`config.mk`:
```
export PLATFORM = asap7
export DESIGN_NAME = udp_frame_gen_flat
export DESIGN_NICKNAME = d
export VERILOG_FILES = /design/src/rtl/udp_frame_gen_if.sv /design/src/rtl/udp_frame_gen.sv /design/src/flat_wrapper.sv
export SDC_FILE = /design/constraint.sdc
export NUM_CORES = 1
export LEC_CHECK = 0
export ABC_CLOCK_PERIOD_IN_PS = 1090
export BUFFER_PORTS_ARGS = -buffer_cell BUFx2_ASAP7_75t_R
export CORE_MARGIN = 1
export CORE_UTILIZATION = 62
export CORNER = BC
export CTS_CLUSTER_DIAMETER = 5
export DETAILED_ROUTE_END_ITERATION = 8
export PLACE_DENSITY = 0.95
export SLEW_MARGIN = 20
export SYNTH_ARGS = -nofsm -noshare
export SYNTH_HDL_FRONTEND = slang
export SYNTH_SLANG_ARGS = --single-unit
```
`constraint.sdc`:
```
# times in ps, capacitances in fF
create_clock -name clk -period 1090 [get_ports clk]
set_clock_uncertainty 10 [all_clocks]
set_input_delay 163.5 -clock clk [delete_from_list [all_inputs] [get_ports clk]]
set_output_delay 163.5 -clock clk [all_outputs]
set_load 3 [all_outputs]
```
`src/rtl/udp_frame_gen_if.sv`:
```
// AXI-stream bus carrying the generated Ethernet/IPv4/UDP frames.
interface udp_frame_gen_if #(
  parameter int DATA_WIDTH = 256,
  parameter int KEEP_WIDTH = DATA_WIDTH / 8
);
  logic [DATA_WIDTH-1:0] tdata;
  logic [KEEP_WIDTH-1:0] tkeep;
  logic                  tvalid;
  logic                  tlast;
  logic                  tready;

  modport master (output tdata, tkeep, tvalid, tlast, input tready);
  modport slave  (input tdata, tkeep, tvalid, tlast, output tready);
endinterface

```
`src/rtl/udp_frame_gen.sv`:
```
// Turns one descriptor (length, flow id) into one Ethernet/IPv4/UDP frame
// with a deterministic payload on an AXI-stream master.
module udp_frame_gen #(
  parameter int          DATA_WIDTH = 256,
  parameter int          KEEP_WIDTH = DATA_WIDTH / 8,
  parameter int          LEN_WIDTH  = 16,
  parameter int          FLOW_WIDTH = 8,
  parameter logic [47:0] DST_MAC    = 48'h020000000002,
  parameter logic [47:0] SRC_MAC    = 48'h020000000001,
  parameter logic [31:0] SRC_IP     = 32'h0A000001,
  parameter logic [31:0] DST_IP     = 32'h0A000002,
  parameter logic [15:0] DST_PORT   = 16'h1234,
  parameter int          MIN_LEN    = 60,
  parameter int          MAX_LEN    = 1514
) (
  input  logic                  clk,
  input  logic                  rst,
  input  logic [LEN_WIDTH-1:0]  s_desc_pk_len,
  input  logic [FLOW_WIDTH-1:0] s_desc_flow_id,
  input  logic                  s_desc_valid,
  output logic                  s_desc_ready,
  udp_frame_gen_if.master       m_axis,
  output logic [31:0]           m_pkt_count
);
  localparam int KEEP_BITS = $clog2(KEEP_WIDTH);
  localparam int HDR_BYTES = 42;

  typedef enum logic [1:0] {IDLE, CSUM, SEND} state_t;

  state_t                state_reg;
  logic                  ready_reg;
  logic [LEN_WIDTH-1:0]  len_reg;
  logic [LEN_WIDTH-1:0]  beats_reg;
  logic [LEN_WIDTH-1:0]  beat_idx_reg;
  logic [FLOW_WIDTH-1:0] flow_reg;
  logic [15:0]           id_reg;
  logic [15:0]           id_cnt_reg;
  logic [15:0]           csum_reg;
  logic [31:0]           pkt_count_reg;
  logic [DATA_WIDTH-1:0] tdata_reg;
  logic [KEEP_WIDTH-1:0] tkeep_reg;
  logic                  tvalid_reg;
  logic                  tlast_reg;

  logic [LEN_WIDTH-1:0] len_clamped;
  always_comb begin
    len_clamped = s_desc_pk_len;
    if (s_desc_pk_len < LEN_WIDTH'(MIN_LEN)) begin
      len_clamped = LEN_WIDTH'(MIN_LEN);
    end else if (s_desc_pk_len > LEN_WIDTH'(MAX_LEN)) begin
      len_clamped = LEN_WIDTH'(MAX_LEN);
    end
  end

  logic [15:0] ip_len;
  logic [15:0] udp_len;
  logic [15:0] flow16;
  assign ip_len  = 16'(len_reg - LEN_WIDTH'(14));
  assign udp_len = 16'(len_reg - LEN_WIDTH'(34));
  assign flow16  = 16'(flow_reg);

  // Ten 16-bit words fit a 20-bit sum; two folds absorb every carry.
  logic [19:0] csum_sum;
  logic [16:0] csum_fold1;
  logic [15:0] csum_fold2;
  logic [15:0] csum_comb;
  assign csum_sum = 20'h04500 + 20'(ip_len) + 20'(id_reg) + 20'h04000 + 20'h04011
                  + 20'(SRC_IP[31:16]) + 20'(SRC_IP[15:0])
                  + 20'(DST_IP[31:16]) + 20'(DST_IP[15:0]);
  assign csum_fold1 = 17'(csum_sum[15:0]) + 17'(csum_sum[19:16]);
  assign csum_fold2 = csum_fold1[15:0] + 16'(csum_fold1[16]);
  assign csum_comb  = ~csum_fold2;

  logic [LEN_WIDTH-1:0] beats_comb;
  assign beats_comb = LEN_WIDTH'((32'(len_reg) + KEEP_WIDTH - 1) >> KEEP_BITS);

  // Beat 0 is built while still in CSUM, so it takes the checksum and
  // beat count straight from the combinational path.
  logic                 in_csum;
  logic [15:0]          csum_sel;
  logic [LEN_WIDTH-1:0] beats_sel;
  logic [LEN_WIDTH-1:0] build_idx;
  logic                 build_last;
  assign in_csum    = (state_reg == CSUM);
  assign csum_sel   = in_csum ? csum_comb : csum_reg;
  assign beats_sel  = in_csum ? beats_comb : beats_reg;
  assign build_idx  = in_csum ? '0 : beat_idx_reg + LEN_WIDTH'(1);
  assign build_last = (build_idx == beats_sel - LEN_WIDTH'(1));

  logic [7:0] hdr [0:63];
  always_comb begin
    for (int i = 0; i < 64; i++) begin
      hdr[i] = 8'h00;
    end
    for (int i = 0; i < 6; i++) begin
      hdr[i]     = DST_MAC[8*(5-i) +: 8];
      hdr[6 + i] = SRC_MAC[8*(5-i) +: 8];
    end
    hdr[12] = 8'h08;
    hdr[13] = 8'h00;
    hdr[14] = 8'h45;
    hdr[15] = 8'h00;
    hdr[16] = ip_len[15:8];
    hdr[17] = ip_len[7:0];
    hdr[18] = id_reg[15:8];
    hdr[19] = id_reg[7:0];
    hdr[20] = 8'h40;
    hdr[21] = 8'h00;
    hdr[22] = 8'h40;
    hdr[23] = 8'h11;
    hdr[24] = csum_sel[15:8];
    hdr[25] = csum_sel[7:0];
    for (int i = 0; i < 4; i++) begin
      hdr[26 + i] = SRC_IP[8*(3-i) +: 8];
      hdr[30 + i] = DST_IP[8*(3-i) +: 8];
    end
    hdr[34] = flow16[15:8];
    hdr[35] = flow16[7:0];
    hdr[36] = DST_PORT[15:8];
    hdr[37] = DST_PORT[7:0];
    hdr[38] = udp_len[15:8];
    hdr[39] = udp_len[7:0];
  end

  logic [DATA_WIDTH-1:0] build_data;
  logic [KEEP_WIDTH-1:0] build_keep;

  genvar gi;
  generate
    for (gi = 0; gi < KEEP_WIDTH; gi++) begin : g_lane
      logic [LEN_WIDTH-1:0] off;
      logic                 keep;
      logic [7:0]           pattern;
      assign off     = (build_idx << KEEP_BITS) | LEN_WIDTH'(gi);
      assign keep    = (off < len_reg);
      assign pattern = (off < LEN_WIDTH'(HDR_BYTES)) ? hdr[off[5:0]] : off[7:0];
      assign build_keep[gi]       = keep;
      assign build_data[gi*8 +: 8] = keep ? pattern : 8'h00;
    end
  endgenerate

  always_ff @(posedge clk) begin
    if (rst) begin
      state_reg     <= IDLE;
      ready_reg     <= 1'b0;
      len_reg       <= '0;
      beats_reg     <= '0;
      beat_idx_reg  <= '0;
      flow_reg      <= '0;
      id_reg        <= 16'h0000;
      id_cnt_reg    <= 16'h0000;
      csum_reg      <= 16'h0000;
      pkt_count_reg <= 32'd0;
      tdata_reg     <= '0;
      tkeep_reg     <= '0;
      tvalid_reg    <= 1'b0;
      tlast_reg     <= 1'b0;
    end else begin
      case (state_reg)
        IDLE: begin
          ready_reg <= 1'b1;
          if (s_desc_valid && ready_reg) begin
            len_reg   <= len_clamped;
            flow_reg  <= s_desc_flow_id;
            id_reg    <= id_cnt_reg;
            ready_reg <= 1'b0;
            state_reg <= CSUM;
          end
        end
        CSUM: begin
          csum_reg     <= csum_comb;
          beats_reg    <= beats_comb;
          beat_idx_reg <= '0;
          tdata_reg    <= build_data;
          tkeep_reg    <= build_keep;
          tlast_reg    <= build_last;
          tvalid_reg   <= 1'b1;
          state_reg    <= SEND;
        end
        SEND: begin
          if (m_axis.tready) begin
            if (tlast_reg) begin
              tvalid_reg    <= 1'b0;
              tlast_reg     <= 1'b0;
              tkeep_reg     <= '0;
              tdata_reg     <= '0;
              pkt_count_reg <= pkt_count_reg + 32'd1;
              id_cnt_reg    <= id_cnt_reg + 16'd1;
              ready_reg     <= 1'b1;
              state_reg     <= IDLE;
            end else begin
              beat_idx_reg <= build_idx;
              tdata_reg    <= build_data;
              tkeep_reg    <= build_keep;
              tlast_reg    <= build_last;
            end
          end
        end
        default: state_reg <= IDLE;
      endcase
    end
  end

  assign s_desc_ready  = ready_reg;
  assign m_pkt_count   = pkt_count_reg;
  assign m_axis.tdata  = tdata_reg;
  assign m_axis.tkeep  = tkeep_reg;
  assign m_axis.tvalid = tvalid_reg;
  assign m_axis.tlast  = tlast_reg;
endmodule

```
`src/flat_wrapper.sv`:
```
// flat-port wrapper written by rule: the top's interface ports become plain ports
module udp_frame_gen_flat 
#(
  parameter int          DATA_WIDTH = 256,
  parameter int          KEEP_WIDTH = DATA_WIDTH / 8,
  parameter int          LEN_WIDTH  = 16,
  parameter int          FLOW_WIDTH = 8,
  parameter logic [47:0] DST_MAC    = 48'h020000000002,
  parameter logic [47:0] SRC_MAC    = 48'h020000000001,
  parameter logic [31:0] SRC_IP     = 32'h0A000001,
  parameter logic [31:0] DST_IP     = 32'h0A000002,
  parameter logic [15:0] DST_PORT   = 16'h1234,
  parameter int          MIN_LEN    = 60,
  parameter int          MAX_LEN    = 1514
)
  (clk, rst, s_desc_pk_len, s_desc_flow_id, s_desc_valid, s_desc_ready, m_pkt_count, m_axis_tdata, m_axis_tkeep, m_axis_tvalid, m_axis_tlast, m_axis_tready);
  udp_frame_gen_if #(.DATA_WIDTH(DATA_WIDTH), .KEEP_WIDTH(KEEP_WIDTH)) m_axis_i ();
  input  logic clk;
  input  logic rst;
  input  logic [LEN_WIDTH-1:0] s_desc_pk_len;
  input  logic [FLOW_WIDTH-1:0] s_desc_flow_id;
  input  logic s_desc_valid;
  output logic s_desc_ready;
  output logic [31:0] m_pkt_count;
  output wire logic [$bits(m_axis_i.tdata)-1:0] m_axis_tdata;
  output wire logic [$bits(m_axis_i.tkeep)-1:0] m_axis_tkeep;
  output wire logic [$bits(m_axis_i.tvalid)-1:0] m_axis_tvalid;
  output wire logic [$bits(m_axis_i.tlast)-1:0] m_axis_tlast;
  input wire logic [$bits(m_axis_i.tready)-1:0] m_axis_tready;
  assign m_axis_tdata = m_axis_i.tdata;
  assign m_axis_tkeep = m_axis_i.tkeep;
  assign m_axis_tvalid = m_axis_i.tvalid;
  assign m_axis_tlast = m_axis_i.tlast;
  assign m_axis_i.tready = m_axis_tready;
  udp_frame_gen #(.DATA_WIDTH(DATA_WIDTH), .KEEP_WIDTH(KEEP_WIDTH), .LEN_WIDTH(LEN_WIDTH), .FLOW_WIDTH(FLOW_WIDTH), .DST_MAC(DST_MAC), .SRC_MAC(SRC_MAC), .SRC_IP(SRC_IP), .DST_IP(DST_IP), .DST_PORT(DST_PORT), .MIN_LEN(MIN_LEN), .MAX_LEN(MAX_LEN)) u_core (.clk(clk), .rst(rst), .s_desc_pk_len(s_desc_pk_len), .s_desc_flow_id(s_desc_flow_id), .s_desc_valid(s_desc_valid), .s_desc_ready(s_desc_ready), .m_axis(m_axis_i), .m_pkt_count(m_pkt_count));
endmodule
```
==> impl_metrics.yaml, run 1 <==
logic_synthesis:
  ys_types: 45
  yosysSeqAreaShare_pct: 38.9
  syn_inst: 1987
  yosys.area.top_type: "DFFHQNx1"
  netlist_area_um2: 254
  ys_ff_latch: 338
  ys_warn_count: 1
  syn_avg_cell_area_um2: 0.128
  synth_top_area_share_pct: 38.9
  ys_top_cells_by_area: "DFFHQNx1 39%, OAI22x1 7.8%, BUFx2 5.9%"
timing:
  tightest_slew_ps: 239
  finalMaxSlewViolations: 0
  slew_headroom_pct: 25.3
  setup_ws_ps: 411
  hold_viol_final: 0
  period_needed_ps: 679
  fmaxAchievable_ghz: 1.47
  fin_crit_sh_pct: 62.3
  setup_viol: 0
  rsz0062_at_grt: "false"
  timing.hold.ws_ps: 25.3
  setup-tns-final_ps: 0
floorplanning:
  start_util_pct: 62.8
  num_rows: 74
  die_area_um2: 494
  core_um2: 404
  die_w_um: 22.2
  die_y_um: 22.2
  pin_count: 351
power:
  p_leak_uw: 0.181
  power_density_nw_per_um2: 4490
  ir_worst_vdd_mv: 1.60
  finalPower_uw: 1260
worst_setup_path:
  crit_path_start_kind: "flip-flop"
  end_kind: "flip-flop"
  worstPathArrival_ps: 741
  cp.required_ps: 1152
  critical_path_peak_fanout: 20
  crit_type: "flip-flop to flip-flop"
clock_tree:
  htreeDepth: 2
  ctsResizeCount: 0
  clockBufferDepth: 3
  clock_sinks: 338
  clk_pin_slew_ps: 12
  clockRootBuffer: "BUFx4"
  clk_latency_ps: 76
  cts.hold.buffers_added: 0
  cts_setup_buffers: 0
  cts_tree: "done"
  cts_buffers: 44
drt:
  m4_length_um: 916
  wirelength_mm: 5.91
  routedWlPerCell_um: 2.51
  drtIter0Drc: 411
  wl_m3_mm: 2.84
  remaining_drc_errors: 0
  wl_m2_mm: 1.92
  via_per_inst: 7.81
  drtPass1Iterations: 4
  final_antenna_net_count: 0
  vias: 18400
global_route:
  use_m3_pct: 28.6
  grt_max_degree: 108
  m4_usage_pct: 5.38
  grt_pass1_wl_mm: 8.91
  grt-busiest-layer: "M2"
  m2_usage_pct: 30.4
  grtUsageTotal_pct: 14.0
  gr-total-overflow: 0
  grt_pass1_vias: 17000
final_layout:
  drive_above_1_share_pct: 36.1
  mostFrequentLayoutCells: "338 x DFFHQNx1, 318 x INVx1, 309 x BUFx2"
  filler_cell_count: 1685
  largest_reg_flops: 174
  area_growth_pct: 10.4
  nets: 2211
  layout.cells.most_common: "DFFHQNx1"
  n_antenna_cell: 0
placed_design:
  portBuffers: 302
  gp_congestion: 0.632
  post-place-ws_ps: 426
  dpl.hpwl_mm: 4.40
run:
  maxCapViolations: 0
hold_path:
  hp-class: "flip-flop to flip-flop"
run_status:
  status: "finished, final reports clean"
-- worst paths after layout --
| kind | slack [ps] | endpoint | start | depth (start not counted) |
|---|---|---|---|---|
| max reg2reg | 411 | u_core.m_axis.tdata[199] | u_core.len_reg[3] | 22 |
| min | 25 | u_core.m_axis.tdata[54] | u_core.m_axis.tdata[54] | 1 |
| min reg2reg | 25 | u_core.m_axis.tdata[54] | u_core.m_axis.tdata[54] | 1 |
| max | 411 | u_core.m_axis.tdata[199] | u_core.len_reg[3] | 22 |
-- synthesized netlist by cell type (all sizes together) --
cell type and n:
OAI22 136, AOI211 6, OA33 9, OAI21 61
INV 319, XOR2 25, NOR3 11, AND3 80
NAND3 4, NAND2 86, MAJ 12, OA211 45
AND5 5, AND4 12, DFFHQN 338, AO32 11
OR2 57, NOR2 69, XNOR2 80, AO31 4
OR4 20, AO22 3, TIELO 1, AOI221 1
OA22 2, AO211 1, BUF 210, OR3 75
OR5 12, OA31 8, AOI21 15, AO21 103
AND2 79, OA21 74, FA 4, AO221 9
-- report_power, final --
part,switching [µW],leakage (µW),internal [µW]
Combinational,145,0.114,119
Sequential,20.4,0.0556,496
Clock,187,0.0112,289
Total,353,0.181,904
-- cells by family (layout without fill, tap and decap cells) --
| kind of cell | count (synthesis) | in the layout | synth area share (%) |
|---|---|---|---|
| simple gates | 510 | 510 | 18.5 |
| compound gates | 488 | 488 | 23.4 |
| buf+inv | 529 | 705 | 11.6 |
| other cells | 1 | 48 | 0.0172 |
| flops | 338 | 338 | 38.9 |
| xor+xnor | 105 | 105 | 6.64 |
| fa+ha+maj | 16 | 16 | 0.943 |
-- layout make-up --
cell class / count / area, µm² / share of cell area, %
timing repair buffer: 309 / 22.7 / 8.12
tap: 148 / 4.32 / 1.54
multi-input combinational: 1119 / 126 / 44.8
clock inverter: 11 / 0.977 / 0.349
inverter: 319 / 14.0 / 4.99
tie: 48 / 2.10 / 0.750
clock buffer: 66 / 11.8 / 4.21
sequential: 338 / 98.6 / 35.2
-- metrics by stage --
stage / area, µm² / instances / util, %
6_report: 280 / 2358 / 69.4
5_1_grt: 280 / 2358 / 69.4
4_1_cts: 280 / 2358 / 69.4
3_5_place_dp: 267 / 2281 / 66.2
3_3_place_gp: 267 / 2281 / 66.2
2_1_floorplan: 256 / 2034 / -
-- layer usage --
| metal | part of all wire [%] | vias up |
|---|---|---|
| M7 | 0 | - |
| M6 | 0.051 | 0 |
| M5 | 4.0 | 2 |
| M4 | 16 | 228 |
| M3 | 48 | 1524 |
| M2 | 32 | 9815 |
| M1 | - | 6848 |
-- critical path, cell delays in order (launching register included) --
cell	delay, ps
DFFHQNx1	83
NOR3x1	55
NOR2x1	17
XOR2x2	24
INVx1	14
FAx1	28
FAx1	24
INVx1	16
OA211x2	31
OA211x2	26
OR5x1	32
OA211x2	29
AO21x1	19
AO22x1	23
AO21x1	28
FAx1	33
OA21x2	26
AND2x2	18
AND5x1	36
AND5x1	33
XOR2x2	27
AOI211x1	14
OA21x2	24
Note: power is estimated with default switching activity, not from simulation.
==> inputs of run 2 (changes only) <==
--- a/config.mk
+++ b/config.mk
@@ -5,14 +5,15 @@
 export SDC_FILE = /design/constraint.sdc
 export NUM_CORES = 1
 export LEC_CHECK = 0
-export ABC_CLOCK_PERIOD_IN_PS = 1090
+export ABC_AREA = 1
+export ABC_CLOCK_PERIOD_IN_PS = 660
 export BUFFER_PORTS_ARGS = -buffer_cell BUFx2_ASAP7_75t_R
 export CORE_MARGIN = 1
-export CORE_UTILIZATION = 62
+export CORE_UTILIZATION = 57
 export CORNER = BC
 export CTS_CLUSTER_DIAMETER = 5
 export DETAILED_ROUTE_END_ITERATION = 8
-export PLACE_DENSITY = 0.95
+export PLACE_DENSITY = 0.9
 export SLEW_MARGIN = 20
 export SYNTH_ARGS = -nofsm -noshare
 export SYNTH_HDL_FRONTEND = slang
==> constraint.sdc (replaced) <==
# times in ps, capacitances in fF
create_clock -name clk -period 660 [get_ports clk]
set_clock_uncertainty 10 [all_clocks]
set_input_delay 99 -clock clk [delete_from_list [all_inputs] [get_ports clk]]
set_output_delay 99 -clock clk [all_outputs]
set_load 3 [all_outputs]
==> impl_metrics.yaml, run 2 <==
logic_synthesis:
  ys_ff_latch: 338
  netlist_area_um2: 256
  synth_most_common_cell: "INVx1"
  ys_warn_count: 1
  synth_top_area_share_pct: 38.5
  ys_top_cells_by_area: "DFFHQNx1 39%, AO32x1 7.8%, INVx1 7.1%"
  syn_inst: 2108
  syn_avg_cell_area_um2: 0.121
  synth_ff_type: "DFFHQNx1"
  synth_common_cells: "416 x INVx1, 338 x DFFHQNx1, 172 x AO32x1, 169 x BUFx2, 131 x NOR2x1"
  async_reset_ff_share_pct: 0
  yosysSeqAreaShare_pct: 38.5
  ys_types: 47
  yosys.area.top_type: "DFFHQNx1"
run:
  maxCapViolations: 0
final_layout:
  largest_reg_flops: 174
  layout.cells.most_common: "INVx1"
  finalNonFillerCells: 2527
  nets: 2367
  register_area_um2: 98.6
  area_growth_pct: 11.9
  mostFrequentLayoutCells: "415 x INVx1, 338 x DFFHQNx1, 314 x BUFx2"
  n_antenna_cell: 0
  filler_cell_count: 1973
  multi_input_comb_area_um2: 124
  utilization_pct: 64.4
  drive_above_1_share_pct: 31.1
timing:
  fin_crit_sh_pct: 92.1
  setup_viol: 0
  slew_headroom_pct: 31.0
  setup-tns-final_ps: 0
  tightest_slew_ps: 221
  hold_viol_final: 0
  setup_ws_ps: 52.1
  rsz0062_at_grt: "false"
  period_needed_ps: 608
  finalMaxSlewViolations: 0
  fmaxAchievable_ghz: 1.64
hold_path:
  hp-class: "input port to flip-flop"
drt:
  via_per_inst: 7.88
  routedWlPerCell_um: 2.49
  remaining_drc_errors: 0
  wl_m3_mm: 3.12
  drtPass1Iterations: 6
  m4_length_mm: 1.01
  routed.top_layer: "M7"
  final_antenna_net_count: 0
  vias: 19900
  wl_m2_mm: 1.89
  wirelength_mm: 6.29
  drtIter0Drc: 424
clock_tree:
  clk_latency_ps: 80
  cts_buffers: 45
  clockBufferDepth: 3
  htreeDepth: 2
  clk_pin_slew_ps: 12
  ctsResizeCount: 0
  clockRootBuffer: "BUFx4"
  cts.hold.buffers_added: 0
  cts_setup_buffers: 0
  clock_sinks: 338
  cts_tree: "done"
worst_setup_path:
  crit_path_end: "u_core.m_axis.tdata[199]"
  worst_r2r_endpoint: "u_core.m_axis.tdata[199]"
  worstPathArrival_ps: 668
  worst-r2r-cell-count: 27
  critical_path_peak_fanout: 9
  crit_path_start_kind: "flip-flop"
  crit_type: "flip-flop to flip-flop"
  cp.required_ps: 720
  worstReg2RegStart: "u_core.len_reg[1]"
  rrSetupSlack_ps: 52
  crit_path_start: "u_core.len_reg[1]"
  end_kind: "flip-flop"
floorplanning:
  num_rows: 78
  core_um2: 445
  pin_count: 351
  die_area_um2: 538
  die_y_um: 23.2
  start_util_pct: 57.6
  die_w_um: 23.2
placed_design:
  dpl.cell_count: 2444
  gp_congestion: 0.592
  portBuffers: 302
  post-place-ws_ps: 64.3
  dpl.hpwl_mm: 4.75
power:
  power_density_nw_per_um2: 7750
  ir_worst_vdd_mv: 4.00
  finalPower_uw: 2220
  p_leak_uw: 0.189
global_route:
  gr-total-overflow: 0
  grt_pass1_wl_mm: 9.44
  grt_max_degree: 113
  grt_pass1_vias: 18000
  grtUsageTotal_pct: 13.7
run_status:
  status: "finished, final reports clean"
-- run 2: critical path: stages (launching register included) --
cell and delay, ps:
DFFHQNx1 75, INVx4 19, AO21x1 26, NAND2x1 18
XOR2x2 29, FAx1 35, FAx1 34, NAND3x1 25
AOI21x1 15, AOI21x1 17, NOR2x1 12, OAI21x1 16
OAI21x1 17, INVx1 18, FAx1 22, NAND2x1 23
NOR2x1 15, AND2x2 21, AND3x1 17, AND2x2 19
AND2x4 17, NAND2x2 9, NOR2x1 11, NAND2x1 14
OAI21x1 12, AO21x1 21, NAND2x1 11, OAI22x1 12
-- run 2: final cells by class --
type,instances,area share (%)
clock buffers,71,4.21
multi-input cells,1158,43.5
clock inverters,12,0.820
tie cells,48,0.733
repair buffers,315,8.11
well taps,156,1.59
flip-flops and latches,338,34.4
inverters,429,6.66
-- run 2: how the worst min path moves through the flow --
stage / from / endpoint / slack, ps / cells after the start
after floorplan: u_core.m_axis.tdata[200] / u_core.m_axis.tdata[200] / 24 / 1
after global placement: u_core.m_axis.tdata[67] / u_core.m_axis.tdata[67] / 25 / 1
after detailed placement: u_core.m_axis.tdata[49] / u_core.m_axis.tdata[49] / 27 / 1
after CTS: s_desc_flow_id[4] / u_core.flow_reg[4] / 21 / 2
after global routing: s_desc_flow_id[6] / u_core.flow_reg[6] / 19 / 2
final: s_desc_flow_id[6] / u_core.flow_reg[6] / 24 / 2
-- run 2: cells by family (layout without fill, tap and decap cells) --
group / after synthesis / count (layout) / synth area share, %
flip-flops: 338 / 338 / 38.5
XOR/XNOR: 68 / 68 / 4.27
AO/OA/AOI/OAI: 534 / 534 / 23.1
adder cells (fa/ha/maj): 6 / 6 / 0.422
AND/OR/NAND/NOR: 550 / 550 / 20.8
buffers and inverters: 611 / 827 / 12.8
other: 1 / 48 / 0.0171
-- run 2: metal layers --
metal	track usage, %	vias to the layer above
M1	-	7292
M2	28.9	10500
M3	28.9	1780
M4	4.74	284
M5	4.03	7
M6	0.0116	2
M7	0.0946	-
-- run 2: per-stage QoR --
step	instance area [µm²]	hold WS (ps)
floorplan	258	24.0
global placement	272	25.5
detailed placement	272	26.9
CTS	286	21.5
global route	286	18.7
finish	286	24.1
-- run 2: power breakdown --
part	switching [µW]	internal (µW)
Clock	321	489
Combinational	346	216
Sequential	20.6	827
==> inputs of run 3 (changes only) <==
--- a/config.mk
+++ b/config.mk
@@ -9,11 +9,12 @@
 export ABC_CLOCK_PERIOD_IN_PS = 660
 export BUFFER_PORTS_ARGS = -buffer_cell BUFx2_ASAP7_75t_R
 export CORE_MARGIN = 1
-export CORE_UTILIZATION = 57
+export CORE_UTILIZATION = 58
 export CORNER = BC
+export CTS_BUF_LIST = BUFx4_ASAP7_75t_R
 export CTS_CLUSTER_DIAMETER = 5
 export DETAILED_ROUTE_END_ITERATION = 8
-export PLACE_DENSITY = 0.9
+export PLACE_DENSITY = 0.91
 export SLEW_MARGIN = 20
 export SYNTH_ARGS = -nofsm -noshare
 export SYNTH_HDL_FRONTEND = slang
==> impl_metrics.yaml, run 3 (synthesis results as in run 2) <==
drt:
  drtIter0Drc: 485
  routed.top_layer: "M5"
  final_antenna_net_count: 0
  via_per_inst: 7.81
  wirelength_mm: 6.31
  wl_m2_mm: 1.90
  vias: 19800
  drtPass1Iterations: 4
  wl_m3_mm: 3.20
  routedWlPerCell_um: 2.49
  remaining_drc_errors: 0
  m4_length_um: 922
power:
  power_density_nw_per_um2: 7050
  p_leak_uw: 0.183
  seqPwrFrac_pct: 42.8
  power.internal_uw: 1320
  clockPowerShare_pct: 28.8
  ir_worst_vdd_mv: 2.82
  combPwrFrac_pct: 28.5
  netSwitchingPower_uw: 664
  swShare_pct: 33.5
worst_setup_path:
  cp_slowest_cell: "DFFHQNx1"
  cp.required_ps: 722
  worst_r2r_endpoint: "u_core.m_axis.tdata[199]"
  crit_path_max_incr_delay_ps: 64
  worstReg2RegStart: "u_core.len_reg[2]"
  critPathBufInv: 2
  crit_path_start_kind: "flip-flop"
  worstPathArrival_ps: 663
  end_kind: "flip-flop"
  cp_top_family: "simple AND/OR/NAND/NOR gates"
  worst-r2r-cell-count: 27
  cpMostUsedCell: "NAND2x1"
  crit_type: "flip-flop to flip-flop"
  rrSetupSlack_ps: 59
  critical_path_peak_fanout: 7
floorplanning:
  die_w_um: 23.0
  start_util_pct: 58.8
  pin_count: 351
  num_rows: 77
  core_um2: 436
  die_y_um: 23.0
  die_area_um2: 529
timing:
  timing.hold.ws_ps: 22.4
  finalMaxSlewViolations: 0
  tightest_slew_ps: 235
  setup-tns-final_ps: 0
  slew_headroom_pct: 26.4
  period_needed_ps: 601
  setup_viol: 0
  fin_crit_sh_pct: 91.0
  hold_viol_final: 0
  rsz0062_at_grt: "false"
  fmaxAchievable_ghz: 1.66
clock_tree:
  ctsResizeCount: 0
  clockRootBuffer: "BUFx4"
  cts_buffers: 58
  cts_tree: "done"
  clockBufferDepth: 3
  clk_pin_slew_ps: 15
  cts.hold.buffers_added: 0
  clock_sinks: 338
  htreeDepth: 2
  cts_setup_buffers: 0
  clk_latency_ps: 81
final_layout:
  mostFrequentLayoutCells: "415 x INVx1, 338 x DFFHQNx1, 302 x BUFx2"
  n_antenna_cell: 0
  largest_reg_flops: 174
  drive_above_1_share_pct: 31.4
  final_area_um2: 281
  utilization_pct: 64.5
  nets: 2379
  filler_cell_count: 1966
  area_growth_pct: 9.73
  layout.cells.most_common: "INVx1"
global_route:
  grtUsageTotal_pct: 13.8
  grt_pass1_vias: 17900
  gr-total-overflow: 0
  grt_pass1_wl_mm: 9.44
  grt_max_degree: 123
hold_path:
  holdPathStages: 2
  hp-class: "input port to flip-flop"
  worstHoldStart: "s_desc_flow_id[6]"
  hold_end: "u_core.flow_reg[6]"
placed_design:
  gp_congestion: 0.604
  portBuffers: 302
  place_area_um2: 272
  dpl.hpwl_mm: 4.76
run:
  maxCapViolations: 0
run_status:
  status: "finished, final reports clean"
[run 3: worst max-delay path by stage]
stage | start | end | slack, ps | cells past startpoint
after floorplan | u_core.len_reg[2] | u_core.m_axis.tdata[199] | 124 | 28
after global placement | u_core.len_reg[1] | u_core.m_axis.tdata[199] | 79 | 27
after detailed placement | u_core.len_reg[1] | u_core.m_axis.tdata[199] | 64 | 27
after CTS | u_core.len_reg[1] | u_core.m_axis.tdata[199] | 66 | 27
after global routing | u_core.len_reg[1] | u_core.m_axis.tdata[200] | 40 | 27
final | u_core.len_reg[2] | u_core.m_axis.tdata[199] | 59 | 27
[run 3: power groups by stage]
stage | sequential [µW] | combinational [µW] | clock, µW
after floorplan | 864 | 495 | 0
after global placement | 871 | 548 | 0
after detailed placement | 872 | 556 | 0
after CTS | 846 | 557 | 566
after global routing | 847 | 579 | 594
final | 846 | 563 | 570
[run 3: through the flow]
| stage | instances | setup WS (ps) | total power, µW |
|---|---|---|---|
| floorplan | 2155 | 124 | 1360 |
| global placement | 2441 | 79.4 | 1420 |
| detailed placement | 2441 | 63.7 | 1430 |
| CTS | 2535 | 66.4 | 1970 |
| global route | 2535 | 39.5 | 2020 |
| finish | 2535 | 59.4 | 1980 |
[run 3: per-layer routing]
metal  GRT usage (%)  vias to the layer above
M2              28.4                    10400
M4              4.81                      301
M6                 0                        0
M3              30.0                     1787
M1                 -                     7312
M5              4.08                        0
M7                 0                        -
[run 3: area by class of cell]
class	count	area [µm²]	share of cell area, %
multi-input combinational	1158	124	44.3
sequential	338	98.6	35.1
timing repair buffer	314	23.1	8.23
inverter	429	19.1	6.79
clock buffer	73	7.45	2.65
tap	154	4.49	1.60
tie	48	2.10	0.748
clock inverter	21	1.59	0.566
